This design was run with modified .lib files in place of the original ASAP7 PDK's. Gate delays, capacitances and power were changed (see the excerpt below), so these are not the results of the original ASAP7. The PDK's .lef, .gds and wire RC files are unchanged.

File: src/rtl/ilkn_pkg.sv
`default_nettype none
// ============================================================================
// Module      : ilkn_pkg
// Description : Control-word constants, header codes and word-position kinds
//               shared by the single-lane Interlaken meta-frame transmitter.
// Revision    : 1.0 - initial release
// ============================================================================
package ilkn_pkg;

  localparam logic [63:0] SYNC_WORD       = 64'h78f678f678f678f6;
  localparam logic [63:0] SCR_WORD_PREFIX = 64'h2800000000000000;
  localparam logic [63:0] SKIP_WORD       = 64'h1e1e1e1e1e1e1e1e;
  localparam logic [63:0] DIAG_PREFIX     = 64'h6400000000000000;
  localparam logic [63:0] IDLE_WORD       = 64'haaaaaaaaaaaaaaaa;

  localparam logic [1:0]  HDR_DATA = 2'b01;
  localparam logic [1:0]  HDR_CTRL = 2'b10;

  // Role of a word position inside the meta-frame
  typedef enum logic [2:0] {
    KIND_SYNC    = 3'd0,
    KIND_SCR     = 3'd1,
    KIND_SKIP    = 3'd2,
    KIND_PAYLOAD = 3'd3,
    KIND_DIAG    = 3'd4
  } word_kind_e;

endpackage : ilkn_pkg
`default_nettype wire

File: src/rtl/tx_slot_cadence.sv
`default_nettype none
// ============================================================================
// Module      : tx_slot_cadence
// Description : Fractional accumulator producing GB_NUM word slots for every
//               GB_DEN clock cycles, spread as evenly as the ratio allows.
// Revision    : 1.0 - initial release
// ============================================================================
module tx_slot_cadence #(
  parameter int GB_NUM = 22,
  parameter int GB_DEN = 67
) (
  input  logic clk,
  input  logic rst,
  output logic slot
);

  localparam int ACC_W = $clog2(GB_DEN + 1);

  logic [ACC_W-1:0] acc;
  logic [ACC_W:0]   nxt;
  logic [ACC_W:0]   wrapped;

  // One extra bit so acc+GB_NUM never overflows before the compare
  assign nxt     = {1'b0, acc} + (ACC_W + 1)'(GB_NUM);
  assign slot    = (nxt >= (ACC_W + 1)'(GB_DEN));
  assign wrapped = nxt - (ACC_W + 1)'(GB_DEN);

  // Accumulator keeps the fractional remainder between slots
  always_ff @(posedge clk or posedge rst) begin
    if (rst) begin
      acc <= '0;
    end else if (slot) begin
      acc <= wrapped[ACC_W-1:0];
    end else begin
      acc <= nxt[ACC_W-1:0];
    end
  end

endmodule : tx_slot_cadence
`default_nettype wire

File: src/rtl/tx_metaframer.sv
`default_nettype none
// ============================================================================
// Module      : tx_metaframer
// Description : Builds Interlaken meta-frames on one lane (sync, scrambler
//               state, skip, payload, diagnostic) on a fractional slot
//               cadence, fed from a valid/ready source via one holding reg.
// Revision    : 1.0 - initial release
// ============================================================================
module tx_metaframer
  import ilkn_pkg::*;
#(
  parameter int          META_FRAME_LEN = 16,
  parameter int          GB_NUM         = 22,
  parameter int          GB_DEN         = 67,
  parameter logic [57:0] SCR_STATE_INIT = 58'h0
) (
  input  logic        USER_CLK,
  input  logic        SYSTEM_RESET,
  input  logic [63:0] DATA_IN,
  input  logic        DATA_IN_VALID,
  output logic        DATA_IN_READY,
  input  logic [1:0]  LANE_STATUS,
  output logic [63:0] DATA_OUT,
  output logic [1:0]  HEADER_OUT,
  output logic        DATA_OUT_VALID,
  output logic        FRAME_START,
  output logic        UNDERRUN
);

  localparam int CTR_W = $clog2(META_FRAME_LEN);
  localparam logic [CTR_W-1:0] LAST_POS = CTR_W'(META_FRAME_LEN - 1);

  logic             slot;
  logic [CTR_W-1:0] word_ctr;
  word_kind_e       kind;
  logic             consume;
  logic             accept;
  logic             hold_full;
  logic [63:0]      hold_data;

  logic [63:0]      data_nxt;
  logic [1:0]       hdr_nxt;
  logic             valid_nxt;
  logic             fs_nxt;
  logic             ur_nxt;

  tx_slot_cadence #(
    .GB_NUM (GB_NUM),
    .GB_DEN (GB_DEN)
  ) u_cadence (
    .clk  (USER_CLK),
    .rst  (SYSTEM_RESET),
    .slot (slot)
  );

  // Classify the current word position; the last position wins over payload
  always_comb begin
    kind = KIND_PAYLOAD;
    if (word_ctr == CTR_W'(0)) begin
      kind = KIND_SYNC;
    end else if (word_ctr == CTR_W'(1)) begin
      kind = KIND_SCR;
    end else if (word_ctr == CTR_W'(2)) begin
      kind = KIND_SKIP;
    end else if (word_ctr == LAST_POS) begin
      kind = KIND_DIAG;
    end
  end

  // Ready also when the held word leaves this cycle, so a full stream never stalls
  assign consume       = slot && (kind == KIND_PAYLOAD) && hold_full;
  assign DATA_IN_READY = !hold_full || consume;
  assign accept        = DATA_IN_VALID && DATA_IN_READY;

  // Word position advances only on slot cycles and wraps at the frame end
  always_ff @(posedge USER_CLK or posedge SYSTEM_RESET) begin
    if (SYSTEM_RESET) begin
      word_ctr <= '0;
    end else if (slot) begin
      word_ctr <= (word_ctr == LAST_POS) ? '0 : word_ctr + CTR_W'(1);
    end
  end

  // Single holding register; a same-cycle consume and accept reloads it
  always_ff @(posedge USER_CLK or posedge SYSTEM_RESET) begin
    if (SYSTEM_RESET) begin
      hold_full <= 1'b0;
      hold_data <= '0;
    end else if (accept) begin
      hold_full <= 1'b1;
      hold_data <= DATA_IN;
    end else if (consume) begin
      hold_full <= 1'b0;
    end
  end

  // Select the lane word for this slot; non-slot cycles produce an all-zero bubble
  always_comb begin
    data_nxt  = '0;
    hdr_nxt   = '0;
    valid_nxt = 1'b0;
    fs_nxt    = 1'b0;
    ur_nxt    = 1'b0;
    if (slot) begin
      valid_nxt = 1'b1;
      hdr_nxt   = HDR_CTRL;
      unique case (kind)
        KIND_SYNC: begin
          data_nxt = SYNC_WORD;
          fs_nxt   = 1'b1;
        end
        KIND_SCR:  data_nxt = SCR_WORD_PREFIX | {6'd0, SCR_STATE_INIT};
        KIND_SKIP: data_nxt = SKIP_WORD;
        // CRC32 field is left at zero in this generation
        KIND_DIAG: data_nxt = DIAG_PREFIX | {30'd0, LANE_STATUS, 32'd0};
        default: begin
          if (hold_full) begin
            hdr_nxt  = HDR_DATA;
            data_nxt = hold_data;
          end else begin
            data_nxt = IDLE_WORD;
            ur_nxt   = 1'b1;
          end
        end
      endcase
    end
  end

  // Output stage: one cycle of latency from slot decision to lane
  always_ff @(posedge USER_CLK or posedge SYSTEM_RESET) begin
    if (SYSTEM_RESET) begin
      DATA_OUT       <= '0;
      HEADER_OUT     <= '0;
      DATA_OUT_VALID <= 1'b0;
      FRAME_START    <= 1'b0;
      UNDERRUN       <= 1'b0;
    end else begin
      DATA_OUT       <= data_nxt;
      HEADER_OUT     <= hdr_nxt;
      DATA_OUT_VALID <= valid_nxt;
      FRAME_START    <= fs_nxt;
      UNDERRUN       <= ur_nxt;
    end
  end

endmodule : tx_metaframer
`default_nettype wire
File: config.mk
export PLATFORM = asap7
export DESIGN_NAME = tx_metaframer
export DESIGN_NICKNAME = d
export VERILOG_FILES = /design/src/rtl/ilkn_pkg.sv /design/src/rtl/tx_slot_cadence.sv /design/src/rtl/tx_metaframer.sv
export SDC_FILE = /design/constraint.sdc
export NUM_CORES = 1
export LEC_CHECK = 0
export BUFFER_PORTS_ARGS = -buffer_cell BUFx2_ASAP7_75t_R
export CAP_MARGIN = 20
export CORE_ASPECT_RATIO = 1.1
export CORE_UTILIZATION = 56
export CORNER = TC
export DETAILED_ROUTE_END_ITERATION = 6
export HOLD_SLACK_MARGIN = 3.0
export PLACE_DENSITY = 0.82
export SYNTH_ARGS = -nofsm -noshare
export SYNTH_HDL_FRONTEND = slang
export SYNTH_SLANG_ARGS = --single-unit
export TC_NLDM_LIB_FILES = /design/modified/asap7sc7p5t_AO_RVT_TT_nldm_211120.lib /design/modified/asap7sc7p5t_INVBUF_RVT_TT_nldm_220122.lib /design/modified/asap7sc7p5t_OA_RVT_TT_nldm_211120.lib /design/modified/asap7sc7p5t_SIMPLE_RVT_TT_nldm_211120.lib /design/modified/asap7sc7p5t_SEQ_RVT_TT_nldm_220123.lib
File: constraint.sdc
# times in ps, capacitances in fF
create_clock -name USER_CLK -period 565 [get_ports USER_CLK]
set_input_delay 0 -clock USER_CLK [delete_from_list [all_inputs] [get_ports USER_CLK]]
set_output_delay 0 -clock USER_CLK [all_outputs]
set_load 5 [all_outputs]
File: asap7_excerpts/config.mk
# Some lines of asap7/config.mk
# A value set with ?= is a default, which the design's own settings replace.
export DONT_USE_CELLS          = *x1p*_ASAP7* *xp*_ASAP7*
export DONT_USE_CELLS          += SDF* ICG*
export PLACE_DENSITY ?= 0.60
export MIN_ROUTING_LAYER       ?= M2
export MIN_CLK_ROUTING_LAYER   ?= M4
export MAX_ROUTING_LAYER       ?= M7
File: asap7_excerpts/tech.lef
# Some lines of asap7/lef/asap7_tech_1x_201209.lef
LAYER M1
  TYPE ROUTING ;
  DIRECTION VERTICAL ;
  PITCH 0.036 ;
  WIDTH 0.018 ;
END M1
LAYER M2
  TYPE ROUTING ;
  DIRECTION HORIZONTAL ;
  WIDTH 0.018 ;
  PITCH 0.045 0.036 ;
END M2
LAYER M3
  TYPE ROUTING ;
  DIRECTION VERTICAL ;
  PITCH 0.036 ;
  WIDTH 0.018 ;
END M3
LAYER M4
  TYPE ROUTING ;
  DIRECTION HORIZONTAL ;
  PITCH 0.048 ;
  WIDTH 0.024 ;
END M4
LAYER M5
  TYPE ROUTING ;
  DIRECTION VERTICAL ;
  PITCH 0.048 ;
  WIDTH 0.024 ;
END M5
LAYER M6
  TYPE ROUTING ;
  DIRECTION HORIZONTAL ;
  PITCH 0.064 ;
  WIDTH 0.032 ;
END M6
LAYER M7
  TYPE ROUTING ;
  DIRECTION VERTICAL ;
  PITCH 0.064 ;
  WIDTH 0.032 ;
  TYPE ROUTING ;
  DIRECTION VERTICAL ;
END M7
# Some lines of asap7/lef/asap7sc7p5t_28_R_1x_220121a.lef
SITE asap7sc7p5t
  CLASS CORE ;
  SIZE 0.054 BY 0.270 ;
END asap7sc7p5t
File: asap7_excerpts/setRC.tcl
# Some lines of asap7/setRC.tcl
# Resistance in kohm and capacitance in fF, per um of wire. Final timing uses extracted values instead.
set_layer_rc -layer M2 -resistance 4.62311E-02 -capacitance 1.84542E-01
set_layer_rc -layer M3 -resistance 3.63251E-02 -capacitance 1.53955E-01
set_layer_rc -layer M4 -resistance 2.03083E-02 -capacitance 1.89434E-01
set_layer_rc -layer M5 -resistance 1.93005E-02 -capacitance 1.71593E-01
set_layer_rc -layer M6 -resistance 1.18619E-02 -capacitance 1.76146E-01
set_layer_rc -layer M7 -resistance 1.25311E-02 -capacitance 1.47030E-01
set_wire_rc -signal -resistance 3.23151E-02 -capacitance 1.73323E-01
set_wire_rc -clock -resistance 5.13971E-02 -capacitance 1.44549E-01
File: asap7_excerpts/modified/cells.lib
/* modified .lib: these are not the original PDK's values */
/* An excerpt, not the whole library; the values are the modified ones that the flow read. Cells:
   for some kinds of gate, the type with the most total area after synthesis of the first run. Some
   cells of the worst setup path after synthesis of the first run are included. Delay tables are
   given for some arcs of that path, cut to the rows and columns near its slews and loads. Of an
   arc's conditions, only those that set its delay on the path are kept. Further tables are
   examples, with their first few index points only. All files have the units and conditions of the
   first. Other cells, attributes and tables are omitted. */
/* /design/modified/asap7sc7p5t_AO_RVT_TT_nldm_211120.lib (modified) */
library (asap7sc7p5t_AO_RVT_TT_nldm_211120) {
  delay_model : table_lookup;
  capacitive_load_unit (1,ff);
  leakage_power_unit : "1pW";
  time_unit : "1ps";
  voltage_unit : "1V";
  input_threshold_pct_fall : 50;
  input_threshold_pct_rise : 50;
  nom_voltage : 0.7;
  output_threshold_pct_fall : 50;
  output_threshold_pct_rise : 50;
  slew_lower_threshold_pct_fall : 10;
  slew_lower_threshold_pct_rise : 10;
  slew_upper_threshold_pct_fall : 90;
  slew_upper_threshold_pct_rise : 90;
  lu_table_template (delay_template_7x7_x1) {
    variable_1 : input_net_transition;
    variable_2 : total_output_net_capacitance;
  }
  power_lut_template (power_template_7x7_x1) {
    variable_1 : input_transition_time;
    variable_2 : total_output_net_capacitance;
  }
  cell (AO21x1_ASAP7_75t_R) {
    area : 0.08748;
    leakage_power () {
      value : 165.013;
    }
    pin (Y) {
      direction : output;
      function : "(A1 * A2) + (B)";
      max_capacitance : 46.08;
      timing () {
        related_pin : "A1";
        timing_sense : positive_unate;
        timing_type : combinational;
        cell_rise (delay_template_7x7_x1) {
          index_1 ("5, 10, 20");
          index_2 ("0.72, 1.44");
          values ( \
            "11.2751, 13.4881", \
            "12.0243, 14.2362", \
            "13.4005, 15.6148" \
          );
        }
      }
      internal_power () {
        related_pin : "B";
        when : "(!A1 * !A2)";
        rise_power (power_template_7x7_x1) {
          index_1 ("5, 10");
          index_2 ("0.72, 1.44");
          values ( \
            "0.0606432, 0.0630756", \
            "0.0581472, 0.0604422" \
          );
        }
      }
    }
    pin (A1) {
      direction : input;
      capacitance : 0.489302;
    }
    pin (A2) {
      direction : input;
      capacitance : 0.501618;
    }
    pin (B) {
      direction : input;
      capacitance : 0.502249;
    }
  }
}
/* /design/modified/asap7sc7p5t_INVBUF_RVT_TT_nldm_220122.lib (modified) */
library (asap7sc7p5t_INVBUF_RVT_TT_nldm_211120) {
  lu_table_template (delay_template_7x7_x1) {
    variable_1 : input_net_transition;
    variable_2 : total_output_net_capacitance;
  }
  cell (BUFx12f_ASAP7_75t_R) {
    area : 0.26244;
    pin (Y) {
      direction : output;
      function : "A";
      max_capacitance : 368.64;
      timing () {
        related_pin : "A";
        timing_sense : positive_unate;
        timing_type : combinational;
        cell_rise (delay_template_7x7_x1) {
          index_1 ("10, 20, 40");
          index_2 ("5.76, 11.52");
          values ( \
            "12.7207, 14.6603", \
            "15.1455, 17.0757", \
            "18.7965, 20.7768" \
          );
        }
      }
    }
    pin (A) {
      direction : input;
      capacitance : 2.71774;
    }
  }
  cell (BUFx6f_ASAP7_75t_R) {
    area : 0.1458;
    leakage_power () {
      value : 744.875;
    }
    pin (Y) {
      direction : output;
      function : "A";
      max_capacitance : 184.32;
    }
    pin (A) {
      direction : input;
      capacitance : 1.39533;
    }
  }
  cell (INVx1_ASAP7_75t_R) {
    area : 0.04374;
    leakage_power () {
      value : 102.318;
    }
    pin (Y) {
      direction : output;
      function : "!A";
      max_capacitance : 46.08;
      timing () {
        related_pin : "A";
        timing_sense : negative_unate;
        timing_type : combinational;
        cell_rise (delay_template_7x7_x1) {
          index_1 ("5, 10, 20");
          index_2 ("0.72, 1.44, 2.88");
          values ( \
            "6.63086, 9.4476, 14.9525", \
            "8.35139, 11.1513, 16.6204", \
            "11.1295, 14.6579, 20.318" \
          );
        }
      }
    }
    pin (A) {
      direction : input;
      capacitance : 0.582732;
    }
  }
}
/* /design/modified/asap7sc7p5t_OA_RVT_TT_nldm_211120.lib (modified) */
library (asap7sc7p5t_OA_RVT_TT_nldm_211120) {
  lu_table_template (delay_template_7x7_x1) {
    variable_1 : input_net_transition;
    variable_2 : total_output_net_capacitance;
  }
  power_lut_template (power_template_7x7_x1) {
    variable_1 : input_transition_time;
    variable_2 : total_output_net_capacitance;
  }
  cell (OA21x2_ASAP7_75t_R) {
    area : 0.10206;
    leakage_power () {
      value : 236.503;
    }
    pin (Y) {
      direction : output;
      function : "(A1 * B) + (A2 * B)";
      max_capacitance : 92.16;
      internal_power () {
        related_pin : "B";
        when : "(!A1 * A2)";
        rise_power (power_template_7x7_x1) {
          index_1 ("5, 10, 20");
          index_2 ("1.44, 2.88");
          values ( \
            "0.102979, 0.107956", \
            "0.100784, 0.10561", \
            "0.0983028, 0.100537" \
          );
        }
      }
    }
    pin (A1) {
      direction : input;
      capacitance : 0.549137;
    }
    pin (A2) {
      direction : input;
      capacitance : 0.579042;
    }
    pin (B) {
      direction : input;
      capacitance : 0.566927;
    }
  }
  cell (OAI21x1_ASAP7_75t_R) {
    area : 0.11664;
    pin (Y) {
      direction : output;
      function : "(!A1 * !A2) + (!B)";
      max_capacitance : 46.08;
      timing () {
        related_pin : "B";
        timing_sense : negative_unate;
        timing_type : combinational;
        when : "(!A1 * A2)";
        cell_rise (delay_template_7x7_x1) {
          index_1 ("10, 20, 40");
          index_2 ("0.72, 1.44, 2.88");
          values ( \
            "7.5265, 9.13312, 12.0198", \
            "9.9598, 12.1537, 15.7294", \
            "13.2489, 16.3745, 21.2994" \
          );
        }
      }
    }
    pin (A1) {
      direction : input;
      capacitance : 1.10128;
    }
    pin (A2) {
      direction : input;
      capacitance : 0.942972;
    }
    pin (B) {
      direction : input;
      capacitance : 1.23818;
    }
  }
}
/* /design/modified/asap7sc7p5t_SIMPLE_RVT_TT_nldm_211120.lib (modified) */
library (asap7sc7p5t_SIMPLE_RVT_TT_nldm_211120) {
  lu_table_template (delay_template_7x7_x1) {
    variable_1 : input_net_transition;
    variable_2 : total_output_net_capacitance;
  }
  cell (AND2x2_ASAP7_75t_R) {
    area : 0.08748;
    leakage_power () {
      value : 271.113;
    }
    pin (Y) {
      direction : output;
      function : "(A * B)";
      max_capacitance : 92.16;
      timing () {
        related_pin : "A";
        timing_sense : positive_unate;
        timing_type : combinational;
        cell_rise (delay_template_7x7_x1) {
          index_1 ("5, 10, 20");
          index_2 ("1.44, 2.88");
          values ( \
            "10.9881, 13.0143", \
            "11.673, 13.6931", \
            "12.9784, 14.9951" \
          );
        }
      }
    }
    pin (A) {
      direction : input;
      capacitance : 0.396327;
    }
    pin (B) {
      direction : input;
      capacitance : 0.431584;
    }
  }
  cell (NAND2x1_ASAP7_75t_R) {
    area : 0.08748;
    leakage_power () {
      value : 132.291;
    }
    pin (Y) {
      direction : output;
      function : "(!A) + (!B)";
      max_capacitance : 46.08;
      timing () {
        related_pin : "A";
        timing_sense : negative_unate;
        timing_type : combinational;
        cell_rise (delay_template_7x7_x1) {
          index_1 ("5, 10, 20");
          index_2 ("0.72, 1.44, 2.88");
          values ( \
            "6.95266, 8.93867, 12.8123", \
            "8.10197, 10.1532, 14.0139", \
            "10.553, 12.5655, 16.474" \
          );
        }
      }
    }
    pin (A) {
      direction : input;
      capacitance : 0.960478;
    }
    pin (B) {
      direction : input;
      capacitance : 0.960621;
    }
  }
  cell (NOR2x1_ASAP7_75t_R) {
    area : 0.08748;
    leakage_power () {
      value : 105.861;
    }
    pin (Y) {
      direction : output;
      function : "(!A * !B)";
      max_capacitance : 46.08;
      timing () {
        related_pin : "A";
        timing_sense : negative_unate;
        timing_type : combinational;
        cell_rise (delay_template_7x7_x1) {
          index_1 ("5, 10");
          index_2 ("0.72, 1.44, 2.88");
          values ( \
            "5.22283, 6.80169, 9.91205", \
            "6.06898, 7.66029, 10.7868" \
          );
        }
      }
    }
    pin (A) {
      direction : input;
      capacitance : 1.05143;
    }
    pin (B) {
      direction : input;
      capacitance : 1.06804;
    }
  }
  cell (OR2x2_ASAP7_75t_R) {
    area : 0.08748;
    leakage_power () {
      value : 313.889;
    }
    pin (Y) {
      direction : output;
      function : "(A) + (B)";
      max_capacitance : 92.16;
    }
    pin (A) {
      direction : input;
      capacitance : 0.471247;
    }
    pin (B) {
      direction : input;
      capacitance : 0.484311;
    }
  }
  cell (OR4x1_ASAP7_75t_R) {
    area : 0.10206;
    pin (Y) {
      direction : output;
      function : "(A) + (B) + (C) + (D)";
      max_capacitance : 46.08;
      timing () {
        related_pin : "D";
        timing_sense : positive_unate;
        timing_type : combinational;
        cell_fall (delay_template_7x7_x1) {
          index_1 ("20, 40, 80");
          index_2 ("0.72, 1.44, 2.88, 5.76");
          values ( \
            "32.8257, 36.2113, 41.687, 50.8546", \
            "35.6578, 39.0336, 44.4815, 53.6463", \
            "39.7223, 43.2036, 48.8676, 58.1821" \
          );
        }
      }
    }
    pin (A) {
      direction : input;
      capacitance : 0.554443;
    }
    pin (B) {
      direction : input;
      capacitance : 0.513225;
    }
    pin (C) {
      direction : input;
      capacitance : 0.509433;
    }
    pin (D) {
      direction : input;
      capacitance : 0.527526;
    }
  }
  cell (TIEHIx1_ASAP7_75t_R) {
    area : 0.04374;
    leakage_power () {
      value : 1.5783;
    }
    pin (H) {
      direction : output;
      function : "1";
    }
  }
  cell (XNOR2x2_ASAP7_75t_R) {
    area : 0.16038;
    leakage_power () {
      value : 525.112;
    }
    pin (Y) {
      direction : output;
      function : "(A * B) + (!A * !B)";
      max_capacitance : 92.16;
      timing () {
        related_pin : "A";
        timing_sense : positive_unate;
        timing_type : combinational;
        when : "B";
        cell_rise (delay_template_7x7_x1) {
          index_1 ("5, 10, 20");
          index_2 ("1.44, 2.88, 5.76");
          values ( \
            "19.8862, 23.2423, 29.0058", \
            "20.9348, 24.2904, 30.055", \
            "22.9763, 26.3209, 32.064" \
          );
        }
      }
    }
    pin (A) {
      direction : input;
      capacitance : 1.11855;
    }
    pin (B) {
      direction : input;
      capacitance : 1.0814;
    }
  }
}
/* /design/modified/asap7sc7p5t_SEQ_RVT_TT_nldm_220123.lib (modified) */
library (asap7sc7p5t_SEQ_RVT_TT_nldm_220123) {
  lu_table_template (delay_template_7x7) {
    variable_1 : input_net_transition;
    variable_2 : total_output_net_capacitance;
  }
  power_lut_template (passive_power_template_7x1) {
    variable_1 : input_transition_time;
  }
  cell (DFFASRHQNx1_ASAP7_75t_R) {
    area : 0.37908;
    leakage_power () {
      value : 548.255;
    }
    pin (QN) {
      direction : output;
      function : "IQN";
      max_capacitance : 46.08;
      timing () {
        related_pin : "CLK";
        timing_sense : non_unate;
        timing_type : rising_edge;
        cell_fall (delay_template_7x7) {
          index_1 ("5, 10, 20");
          index_2 ("2.88, 5.76, 11.52");
          values ( \
            "50.4121, 60.484, 76.695", \
            "51.7091, 61.7809, 77.9955", \
            "54.2297, 64.3033, 80.5192" \
          );
        }
      }
    }
    pin (CLK) {
      direction : input;
      capacitance : 0.495302;
      internal_power () {
        when : "(!D * !RESETN * !SETN * !QN)";
        rise_power (passive_power_template_7x1) {
          index_1 ("5, 10, 20");
          values ( \
            "0.18157, 0.179593, 0.176275" \
          );
        }
      }
    }
    pin (D) {
      direction : input;
      capacitance : 0.600997;
    }
    pin (RESETN) {
      direction : input;
      capacitance : 0.791575;
    }
    pin (SETN) {
      direction : input;
      capacitance : 1.15501;
    }
    ff (IQN,IQNN) {
      clear : "!SETN";
      clocked_on : "CLK";
      next_state : "!D";
      preset : "!RESETN";
    }
  }
}
Results with the modified .lib:
======== Cells and area after synthesis of the first run, for the excerpt's cell types ========
cells by type
  library cell                   number  total area (um^2)
  DFFASRHQNx1                    145     54.967
  AO21x1                         118     10.323
  OA21x2                         72      7.348
  INVx1                          140     6.124
  NAND2x1                        29      2.537
  BUFx6f                         12      1.750
  XNOR2x2                        9       1.443
  AND2x2                         12      1.050
  OAI21x1                        5       0.583
  NOR2x1                         4       0.350
  OR2x2                          4       0.350
  BUFx12f                        1       0.262
  OR4x1                          2       0.204
  TIEHIx1                        1       0.044
  types not in the excerpt (15)  52      5.059
  all cells                      606     92.393

======== Worst setup path after synthesis of the first run, arc by arc ========
No wires, ideal clock.
start of the path
  kind .................................... register -> register
  launch clock arrival .................... 0.0 ps
arcs
  library cell  arc        edge in and out  slew at the input (ps)  fanout  output load (fF)  arc delay (ps)
  DFFASRHQNx1   CLK -> QN  rise -> fall     0.0                     8       5.22              57.3
  OR4x1         D -> Y     fall -> fall     39.7                    2       1.80              40.4
  OAI21x1       B -> Y     fall -> rise     18.1                    3       1.79              12.4
  AO211x2       B -> Y     rise -> rise     25.1                    2       4.58              24.8
  BUFx12f       A -> Y     rise -> rise     17.8                    10      10.32             16.1
  BUFx6f        A -> Y     rise -> rise     9.9                     10      4.89              13.5
  AO21x1        A1 -> Y    rise -> rise     8.6                     1       0.57              11.3
  OA21x2        B -> Y     rise -> rise     6.6                     1       0.60              19.8
end of the path
  arrival time ............................ 195.7 ps
  required time ........................... 550.9 ps
  setup slack ............................. 355.2 ps

Results with the modified .lib:
==> impl_results.md, run 1 <==
- Vias per inst: 6.13
- Layout filler cell count: 607
- GRT Overall Usage: 12.1%
- CP dominant cell by count: OAI21x1
- Startpoint types: register
- CP Launch Point: word_ctr[1]$_DFFE_PP0P_
- Pwr Total: 596 uW
- Layout Skew: 4.31 ps
- HP Class: input pin to asynchronous set/reset pin
- Post-Place Cell Area: 108 um2
- Endpoints failing hold: 0
- H-tree depth: 4
- Diode count: 0
- IO buf count: 138
- M4 global-route usage: 3.75%
- XOR/XNOR share of the synthesized area: 2.08%
- Setup tns final: 0 ps
- Area share of the largest cell type after synthesis: 59.5%
- Largest family of logic cells by synthesized area: compound AO/OA/AOI/OAI gates
- M2 Track Usage GR: 25.4%
- Worst VDD drop: 0.00241 V
- GP Congestion: 0.547
- Mapped cell area: 92.4 um2
- Core area: 161 um2
- Post-CTS sizing: 0
- Slew margin rel.: 15.2%
- Min cycle time layout: 360 ps
- Cell Chain, Critical Path: OAI21x1 -> OAI21x1 -> AO211x2 -> NAND2x2 -> OA21x2 -> BUFx2
- M3 Wirelength: 1210 um
- Post-route ant nets: 0
- Final Slew Violations: 0
- Clock latency on the worst-skew pair: 66 ps
- Avg Cell Area, Syn: 0.152 um2
- CP endpoint kind: register
- CTS buffer count: 17
- Post-route cell area: 134 um2
- Cell area power density: 4460 nW/um2
- Top_reg_cell synth: DFFASRHQNx1
- F_max: 2770 MHz
- Largest net degree at the start of global routing: 104
- Unrepaired setup endpoints after global routing: false
- Critical path arrival: 411 ps
- Sequential cell area: 55.0 um2
- M4 WL: 309 um
- #FFs+latches synth: 145
- DRT Pass-1 Iters: 3
- GRT Residual Overflow: 0
- Detailed placement HPWL: 1180 um
- # hold bufs at CTS: 199
- R2R Path Start: word_ctr[1]$_DFFE_PP0P_
- Crit Path Max Fanout: 65
- Nets: 1211
- Simple-gate share of the synthesized area: 6.15%
- Fin Hold WS: 0.754 ps
- # DRC: 0
- Share of layout cells above drive strength 1: 47.5%
- M3 usage: 25.7%
- Non-Filler Instances: 1252
- Num rows: 49
- Pleak: 191 nW
- I/O pin cnt: 139
- Slew of the pin with the lowest slew margin: 271 ps
- Status: finished, final reports clean
- Clock Sink Count: 145
- Clk slew on worst S/H paths: 11 ps
- Chip height: 15.5 um
- First-pass GRT wire length: 3350 um
- Placed instance count: 952
- Final Routed Wirelength: 2270 um
- Post-DR wirelength/cell: 1.81 um
- Post-synth ARST share: 100%
- # setup viols final: 0
- Post-synthesis adder-cell area fraction: 0%
- CP required: 616 ps
- Post-synthesis cell count: 606
- Die X: 14.2 um
- Starting Density: 57.2%
- Vias in the first global route: 6889
- Yosys top cell by area: DFFASRHQNx1
- Clk buf depth: 2
- Die area: 220 um2
- Most frequent cell after synthesis: DFFASRHQNx1
- Via count: 7679
- Dominant cells by area after synthesis: DFFASRHQNx1, AO21x1, OA21x2, INVx1, NAND2x1
- Final Cycle Share: 63.8%
- CP Class: register to register
- Post-synthesis compound-gate area fraction: 21.4%
- M2 WL: 640 um
- DR iter-0 viols: 209
- Synth top cells by count: DFFASRHQNx1, INVx1, AO21x1
- CP max stage cell: NAND2x2
- Area of the multi-input gates: 27.4 um2
- Warnings, synthesis: 1
- Layout area overhead: 44.6%
- Largest stage delay, worst path: 89 ps
- Sequential area share after synthesis: 59.5%
- Postcts setup bufs: 0
- Max cap viols: 0
- GR peak layer: M3
- Root Buffer: BUFx4
- Distinct cells, synth: 29
- CTS tree: built
cells by family (layout without fill, tap and decap cells):
logic type	count (synthesis)	in the layout
AOI/OAI and AO/OA	205	205
xor gates and xnor gates	12	12
buffers and inverters	179	583
DFF	145	145
other	1	145
and+or+nand+nor	64	64
per-layer routing:
metal | share of wire [%] | up-vias
M4 | 14 | 123
M3 | 53 | 698
M2 | 28 | 4051
M6 | 0 | 0
M5 | 4.8 | 0
M7 | 0 | -
M1 | - | 2807
final timing paths:
path,endpoint,slack [ps],cells after the start
max in group asynchronous,hold_data[15]$_DFFE_PP0P_,412,4
max,hold_data[21]$_DFFE_PP0P_,205,6
min reg2reg,DATA_OUT[29]$_DFF_PP0_,46,2
max reg2reg,hold_data[21]$_DFFE_PP0P_,205,6
min,DATA_OUT[23]$_DFF_PP0_,0.8,3
min in group USER_CLK,DATA_OUT[33]$_DFF_PP0_,7,6
power by group:
part	switching [mW]	internal [mW]
combinational	0.0482	0.0487
clock	0.130	0.196
sequential	0.00953	0.163
worst max-delay path, delay by kind of cell, from the launching register on:
family / cells / cell delay, ps
compound gates: 4 / 154
buf+inv: 1 / 15
flops: 1 / 62
simple gates: 1 / 89
final cells by class:
| class | instances | area share (%) |
|---|---|---|
| clock buffer | 26 | 4.09 |
| clock inverter | 5 | 0.295 |
| inverter | 142 | 4.70 |
| multi-input combinational | 281 | 20.5 |
| sequential | 145 | 41.1 |
| tap | 98 | 2.14 |
| tie | 145 | 4.75 |
| timing repair buffer | 410 | 22.4 |
state kept, by name, summed over array words and instances, names as in the netlist, 2 cells and up:
| name | flops |
|---|---|
| DATA_OUT | 64 |
| HEADER_OUT | 2 |
| word_ctr | 4 |
| hold_data | 64 |
| u_cadence.acc | 7 |
cell usage in the layout (no fill, tap or decap), types with 2 or more instances in the layout:
cell	count
OR4x1	2
AO211x2	2
BUFx16f	3
OAI21x1	5
NOR2x1	4
OR2x2	4
BUFx10	19
BUFx3	3
INVx1	140
AO32x1	2
INVx2	2
XNOR2x2	9
AND2x2	12
BUFx2	407
OA21x2	72
BUFx8	3
NAND2x1	29
DFFASRHQNx1	145
OR3x1	4
INVx4	5
AND3x1	8
AO21x1	118
TIEHIx1	145
XOR2x2	3
through the flow:
step / util (%) / setup slack, ps
6_report: 82.8 / 205
5_1_grt: 82.8 / 201
4_1_cts: 79.6 / 221
3_5_place_dp: 67.0 / 235
3_3_place_gp: 67.0 / 237
2_1_floorplan: - / 153
No activity file was read; power rests on OpenSTA's default activity.
==> inputs of run 2 (changes only) <==
==> constraint.sdc (replaced) <==
# times in ps, capacitances in fF
create_clock -name USER_CLK -period 350 [get_ports USER_CLK]
set_input_delay 0 -clock USER_CLK [delete_from_list [all_inputs] [get_ports USER_CLK]]
set_output_delay 0 -clock USER_CLK [all_outputs]
set_load 5 [all_outputs]
Results with the modified .lib:
==> run 2 against run 1 <==
  * Fmax is 20% higher
  * Critical path depth is 2 higher
  * Combinational power is 62% higher
  * Final area hardly changed
  * Largest cell class unchanged
  * Highest routed layer unchanged
==> impl_results.md, run 2 (synthesis gave the netlist of run 1 again) <==
- Clock latency on the worst-skew pair: 64 ps
- # setup viols final: 0
- HP Class: input pin to register
- CP max stage cell: DFFASRHQNx1
- Via count: 7648
- Min cycle time layout: 300 ps
- I/O pin cnt: 139
- Cell Chain, Critical Path: OR4x1 -> OAI21x1 -> AO211x2 -> BUFx3 -> AO21x1 -> BUFx2 -> OA21x2 -> BUFx2
- Most common cell after layout, fill and taps aside: BUFx2
- Largest stage delay, worst path: 63 ps
- DRT Pass-1 Iters: 4
- Largest net degree at the start of global routing: 70
- Status: finished, final reports clean
- Pleak: 190 nW
- Layout Skew: 4.23 ps
- Clk buf depth: 2
- # DRC: 0
- Critical path arrival: 349 ps
- Hold path cells: 7
- H-tree depth: 4
- Share of layout cells above drive strength 1: 47.5%
- CP required: 399 ps
- Cell area power density: 6880 nW/um2
- CTS buffer count: 17
- Clock Sink Count: 145
- Most frequent cells in the layout: BUFx2, DFFASRHQNx1, TIEHIx1
- First-pass GRT wire length: 3350 um
- Slew of the pin with the lowest slew margin: 186 ps
- Core area: 161 um2
- Startpoint types: register
- Crit Path Max Fanout: 64
- Reg2Reg Depth: 8
- Post-route ant nets: 0
- Worst VDD drop: 0.00322 V
- Vias per inst: 6.08
- F_max: 3340 MHz
- Chip height: 15.5 um
- Nets: 1215
- Final Routed Wirelength: 2260 um
- Slew margin rel.: 41.9%
- Layout area overhead: 44.5%
- Max cap viols: 0
- Largest regs: DATA_OUT x64, hold_data x64, u_cadence.acc x7
- CP endpoint kind: register
- CTS tree: built
- GRT Residual Overflow: 0
- Clk slew on worst S/H paths: 11 ps
- Hold Startpoint: DATA_IN_VALID
- Diode count: 0
- CP dominant cell by count: BUFx2
- Vias in the first global route: 6909
- Die area: 220 um2
- Unrepaired setup endpoints after global routing: false
- R2R Path Start: word_ctr[2]$_DFFE_PP0P_
- Root Buffer: BUFx4
- IO buf count: 138
- Setup tns final: 0 ps
- Placed instance count: 954
- Final Slew Violations: 0
- Die X: 14.2 um
- Starting Density: 57.2%
- Num rows: 49
- Final Cycle Share: 85.6%
- Internal reg-to-reg setup slack: 50 ps
- DR iter-0 viols: 155
- Endpoints failing hold: 0
- GP Congestion: 0.542
- Non-Filler Instances: 1257
- GRT Overall Usage: 12.0%
- Worst Hold End: hold_full$_DFFE_PP0P_
- Post-CTS sizing: 0
- CP Class: register to register
- Detailed placement HPWL: 1200 um
- R2r endpoint: hold_data[63]$_DFFE_PP0P_
- Post-DR wirelength/cell: 1.79 um
-- run 2: cell types whose count changed in the layout (fill, tap and decap cells not counted) --
| cell | before | now |
|---|---|---|
| BUFx8 | 3 | 1 |
| INVx5 | 0 | 2 |
| INVx1 | 140 | 142 |
| BUFx10 | 19 | 22 |
| BUFx16f | 3 | 0 |
| INVx4 | 5 | 4 |
| BUFx2 | 407 | 409 |
| BUFx6f | 0 | 2 |
-- run 2: power by group --
group | internal (mW) | leakage (nW) | switching [mW]
clock | 0.279 | 14.2 | 0.205
combinational | 0.0795 | 130 | 0.0776
sequential | 0.263 | 45.8 | 0.0153
-- run 2: per-layer routing --
layer  global-route usage (%)  wire length [um]  vias to the layer above
M1                          -                 -                     2816
M2                       25.1               630                     4040
M3                       25.6              1240                      675
M4                       3.62               286                      117
M5                       4.20               102                        0
M6                          0                 0                        0
M7                          0                 0                        -
-- run 2: final cells by class --
cell class	count	area, um2
flip-flops and latches	145	55.0
repair buffers	414	30.4
fillers	606	27.9
multi-input cells	281	27.4
tie cells	145	6.34
inverters	142	6.28
clock buffers	24	4.77
well taps	98	2.86
clock inverters	8	0.598
-- run 2: worst max-delay path by stage --
| stage | startpoint | to | slack, ps | depth (start not counted) |
|---|---|---|---|---|
| after floorplan | word_ctr[3]$_DFFE_PP0P_ | hold_data[59]$_DFFE_PP0P_ | 140 | 7 |
| after global placement | word_ctr[2]$_DFFE_PP0P_ | hold_data[11]$_DFFE_PP0P_ | 93 | 5 |
| after detailed placement | word_ctr[0]$_DFFE_PP0P_ | hold_data[34]$_DFFE_PP0P_ | 91 | 5 |
| after CTS | word_ctr[2]$_DFFE_PP0P_ | hold_data[6]$_DFFE_PP0P_ | 70 | 8 |
| after global routing | word_ctr[2]$_DFFE_PP0P_ | hold_data[63]$_DFFE_PP0P_ | 46 | 8 |
| final | word_ctr[2]$_DFFE_PP0P_ | hold_data[63]$_DFFE_PP0P_ | 50 | 8 |
-- run 2: timing repair --
item	CTS	global route
endpoints found under the hold margin	134	85
setup buffers	0	0
hold buffers	199	72
-- run 2: worst max-delay path: cells and delay by family, from the launching register on --
family / cells / cell delay, ps
AO/OA/AOI/OAI: 4 / 79
buffers and inverters: 3 / 75
flip-flops: 1 / 63
AND/OR/NAND/NOR: 1 / 42
-- run 2: per-stage QoR --
stage / setup slack, ps / hold WS [ps] / power, mW / util, % / cell area (um2)
4_1_cts: 70.0 / -36.8 / 0.894 / 79.5 / 128
3_5_place_dp: 91.4 / 19.6 / 0.372 / 67.2 / 108
3_3_place_gp: 92.6 / 19.7 / 0.369 / 67.2 / 108
2_1_floorplan: 140 / 4.87 / 0.350 / - / 98.7
6_report: 50.3 / 6.73 / 0.919 / 82.7 / 134
5_1_grt: 45.6 / 5.32 / 0.943 / 82.7 / 134
==> inputs of run 3 (changes only) <==
--- a/config.mk
+++ b/config.mk
@@ -5,14 +5,15 @@
 export SDC_FILE = /design/constraint.sdc
 export NUM_CORES = 1
 export LEC_CHECK = 0
+export ABC_AREA = 1
 export BUFFER_PORTS_ARGS = -buffer_cell BUFx2_ASAP7_75t_R
 export CAP_MARGIN = 20
 export CORE_ASPECT_RATIO = 1.1
-export CORE_UTILIZATION = 56
+export CORE_UTILIZATION = 58
 export CORNER = TC
 export DETAILED_ROUTE_END_ITERATION = 6
 export HOLD_SLACK_MARGIN = 3.0
-export PLACE_DENSITY = 0.82
+export PLACE_DENSITY = 0.83
 export SYNTH_ARGS = -nofsm -noshare
 export SYNTH_HDL_FRONTEND = slang
 export SYNTH_SLANG_ARGS = --single-unit
Results with the modified .lib:
==> run 3 against run 2 <==
  * Critical path depth is 2 higher
  * Synthesized area grew 19%
  * Largest cell class unchanged
  * Global-route usage down 0.18 points
  * Wire length rose by 26%
  * Sequential power shrank 2%
  * Clock skew increased by 3.0 ps
  * Combinational power grew 54%
==> impl_results.md, run 3 <==
- Detailed placement HPWL: 1350 um
- Yosys top cell by area: DFFASRHQNx1
- Clk buf depth: 2
- Final Routed Wirelength: 2850 um
- Sw Ratio: 35.2%
- CTS tree: built
- Internal power of the cells: 699 uW
- Via count: 8604
- Nets: 1371
- CP max stage cell: DFFASRHQNx1
- Worst path depth: 10
- Final Cycle Share: 96.7%
- Switch Pwr: 380 uW
- Critical path arrival: 338 ps
- Distinct cells, synth: 26
- Layout area overhead: 43.9%
- Post-synth ARST share: 100%
- Largest net degree at the start of global routing: 67
- Startpoint types: register
- First-pass GRT wire length: 3650 um
- #FFs+latches synth: 145
- GRT Residual Overflow: 0
- Dominant cells by area after synthesis: DFFASRHQNx1, NOR2x2, NOR3x1, INVx1, NAND2x1
- Die area: 248 um2
- Placed instance count: 1051
- Most common cell after layout, fill and taps aside: BUFx2
- # DRC: 0
- Post-synthesis cell count: 687
- Pleak: 208 nW
- Largest stage delay, worst path: 59 ps
- Reg2Reg Depth: 12
- Synth top cells by count: INVx1, DFFASRHQNx1, NOR2x2
- Final Slew Violations: 0
- GRT Overall Usage: 11.8%
- Max cap viols: 0
- HP Class: input pin to asynchronous set/reset pin
- Vias in the first global route: 7581
- Warnings, synthesis: 1
- Min cycle time layout: 338 ps
- Area of the multi-input gates: 44.1 um2
- I/O pin cnt: 139
- Chip height: 16.4 um
- Top_reg_cell synth: DFFASRHQNx1
- CP delay by family, top: buffers and inverters
- Unrepaired setup endpoints after global routing: false
- Pwr Total: 1.08 mW
- Mapped cell area: 110 um2
- IO buf count: 138
- CP required: 350 ps
- Vias per inst: 6.05
- F_max: 2960 MHz
- Slew margin rel.: 46.9%
- CTS buffer count: 17
- Part of the power in combinational logic: 22.4%
- Fin Hold WS: 5.74 ps
- GP Congestion: 0.561
- Sequential area share after synthesis: 50.1%
- Post-route ant nets: 0
- DR iter-0 viols: 137
- Crit Path Max Fanout: 66
- Die X: 15.1 um
- # setup viols final: 0
- Non-Filler Instances: 1421
- Cell Chain, Critical Path: AOI21x1 -> NOR2x2 -> INVx2 -> NAND2x2 -> NOR2x2 -> AOI21x1 -> AOI21x1 -> BUFx6f -> INVx1 -> BUFx2
- Setup tns final: 0 ps
- Largest regs: DATA_OUT x64, hold_data x64, u_cadence.acc x7
- Clock latency on the worst-skew pair: 68 ps
- Share of layout cells above drive strength 1: 50.6%
- Clk slew on worst S/H paths: 13 ps
- Layout filler cell count: 582
- CP dominant cell by count: AOI21x1
- Core area: 187 um2
- Avg Cell Area, Syn: 0.160 um2
- Sequential cell area: 55.0 um2
- Root Buffer: BUFx4
- Postcts setup bufs: 0
- CP Class: register to output pin
- Diode count: 0
- Layout Skew: 7.22 ps
- Area share of the largest cell type after synthesis: 50.1%
- WP buf/inv: 4
- CP endpoint kind: output pin
- Sequential fraction of design power: 25.3%
- Starting Density: 58.7%
- Worst VDD drop: 0.00378 V
- Endpoints failing hold: 0
- Num rows: 53
- Clock Sink Count: 145
- Cell area power density: 6830 nW/um2
- Slew of the pin with the lowest slew margin: 170 ps
- Post-DR wirelength/cell: 2.01 um
- Clock power frac: 52.3%
- Most frequent cell after synthesis: INVx1
- Most frequent cells in the layout: BUFx2, INVx1, DFFASRHQNx1, TIEHIx1, NOR2x2
- DRT Pass-1 Iters: 4
- H-tree depth: 4
- Status: finished, final reports clean
## run 3: cell types whose count changed after synthesis, moves of 21 or more
| cell | previous run | this run |
|---|---|---|
| NOR2x1 | 4 | 25 |
| OA21x2 | 72 | 1 |
| NOR2x2 | 0 | 123 |
| NOR3x1 | 0 | 64 |
| NAND2x1 | 29 | 62 |
| AO21x1 | 118 | 30 |
## run 3: cell families after synthesis
kind of cell,after synthesis,share of synthesized area (%)
simple gates,301,34.9
buf+inv,188,9.68
flops,145,50.1
compound gates,42,3.80
other cells,1,0.0399
xor+xnor,10,1.46
## run 3: metal layers
layer  track usage [%]  vias up  wire length [um]
M2                23.1     4623               774
M7                   0        -                 0
M3                26.8      746              1610
M5                3.89        2               146
M1                   -     3093                 -
M4                3.47      140               319
M6                   0        0                 2
## run 3: path summary, 6_finish.rpt
kind                            slack, ps                         to                  startpoint
worst max-delay path                   12              DATA_IN_READY  u_cadence.acc[1]$_DFF_PP0_
worst min-delay path                    6     DATA_OUT[39]$_DFF_PP0_                SYSTEM_RESET
worst max register to register         56  hold_data[24]$_DFFE_PP0P_  u_cadence.acc[1]$_DFF_PP0_
worst min register to register         44     DATA_OUT[61]$_DFF_PP0_   hold_data[61]$_DFFE_PP0P_
max in group asynchronous             247     DATA_OUT[49]$_DFF_PP0_                SYSTEM_RESET
min in group USER_CLK                   8  hold_data[23]$_DFFE_PP0P_                 DATA_IN[23]
## run 3: stage by stage
step	utilization, %	area [um2]	worst slack (ps)
floorplan	-	116	132
global placement	67.8	127	82.8
detailed placement	67.8	127	73.8
CTS	79.8	149	26.0
global route	84.4	158	3.82
finish	84.4	158	11.6
## run 3: area by class of cell
type / count / area share (%)
Sequential cell: 145 / 34.8
Multi-Input combinational cell: 353 / 27.9
Timing Repair Buffer: 486 / 22.8
Tie cell: 145 / 4.02
Inverter: 154 / 4.32
Clock inverter: 6 / 0.480
Tap cell: 106 / 1.96
Clock buffer: 26 / 3.65
## run 3: power groups by stage
| stage | Clock [mW] | Combinational (mW) | Sequential, mW |
|---|---|---|---|
| finish | 0.564 | 0.242 | 0.273 |
| global placement | 0 | 0.156 | 0.275 |
| floorplan | 0 | 0.133 | 0.275 |
| global route | 0.578 | 0.251 | 0.274 |
| CTS | 0.556 | 0.207 | 0.272 |
| detailed placement | 0 | 0.158 | 0.276 |
## run 3: what timing repair did
action / 4_1_cts / 5_1_grt
hold buffers: 219 / 119
endpoints found under the hold margin: 128 / 128
gates resized for setup: 0 / 0
## run 3: worst reg2reg max path, delay by kind of cell, from the launching register on
family	cells	stage delay, ps
buf+inv	4	92
flops	1	59
compound gates	3	44
simple gates	5	85
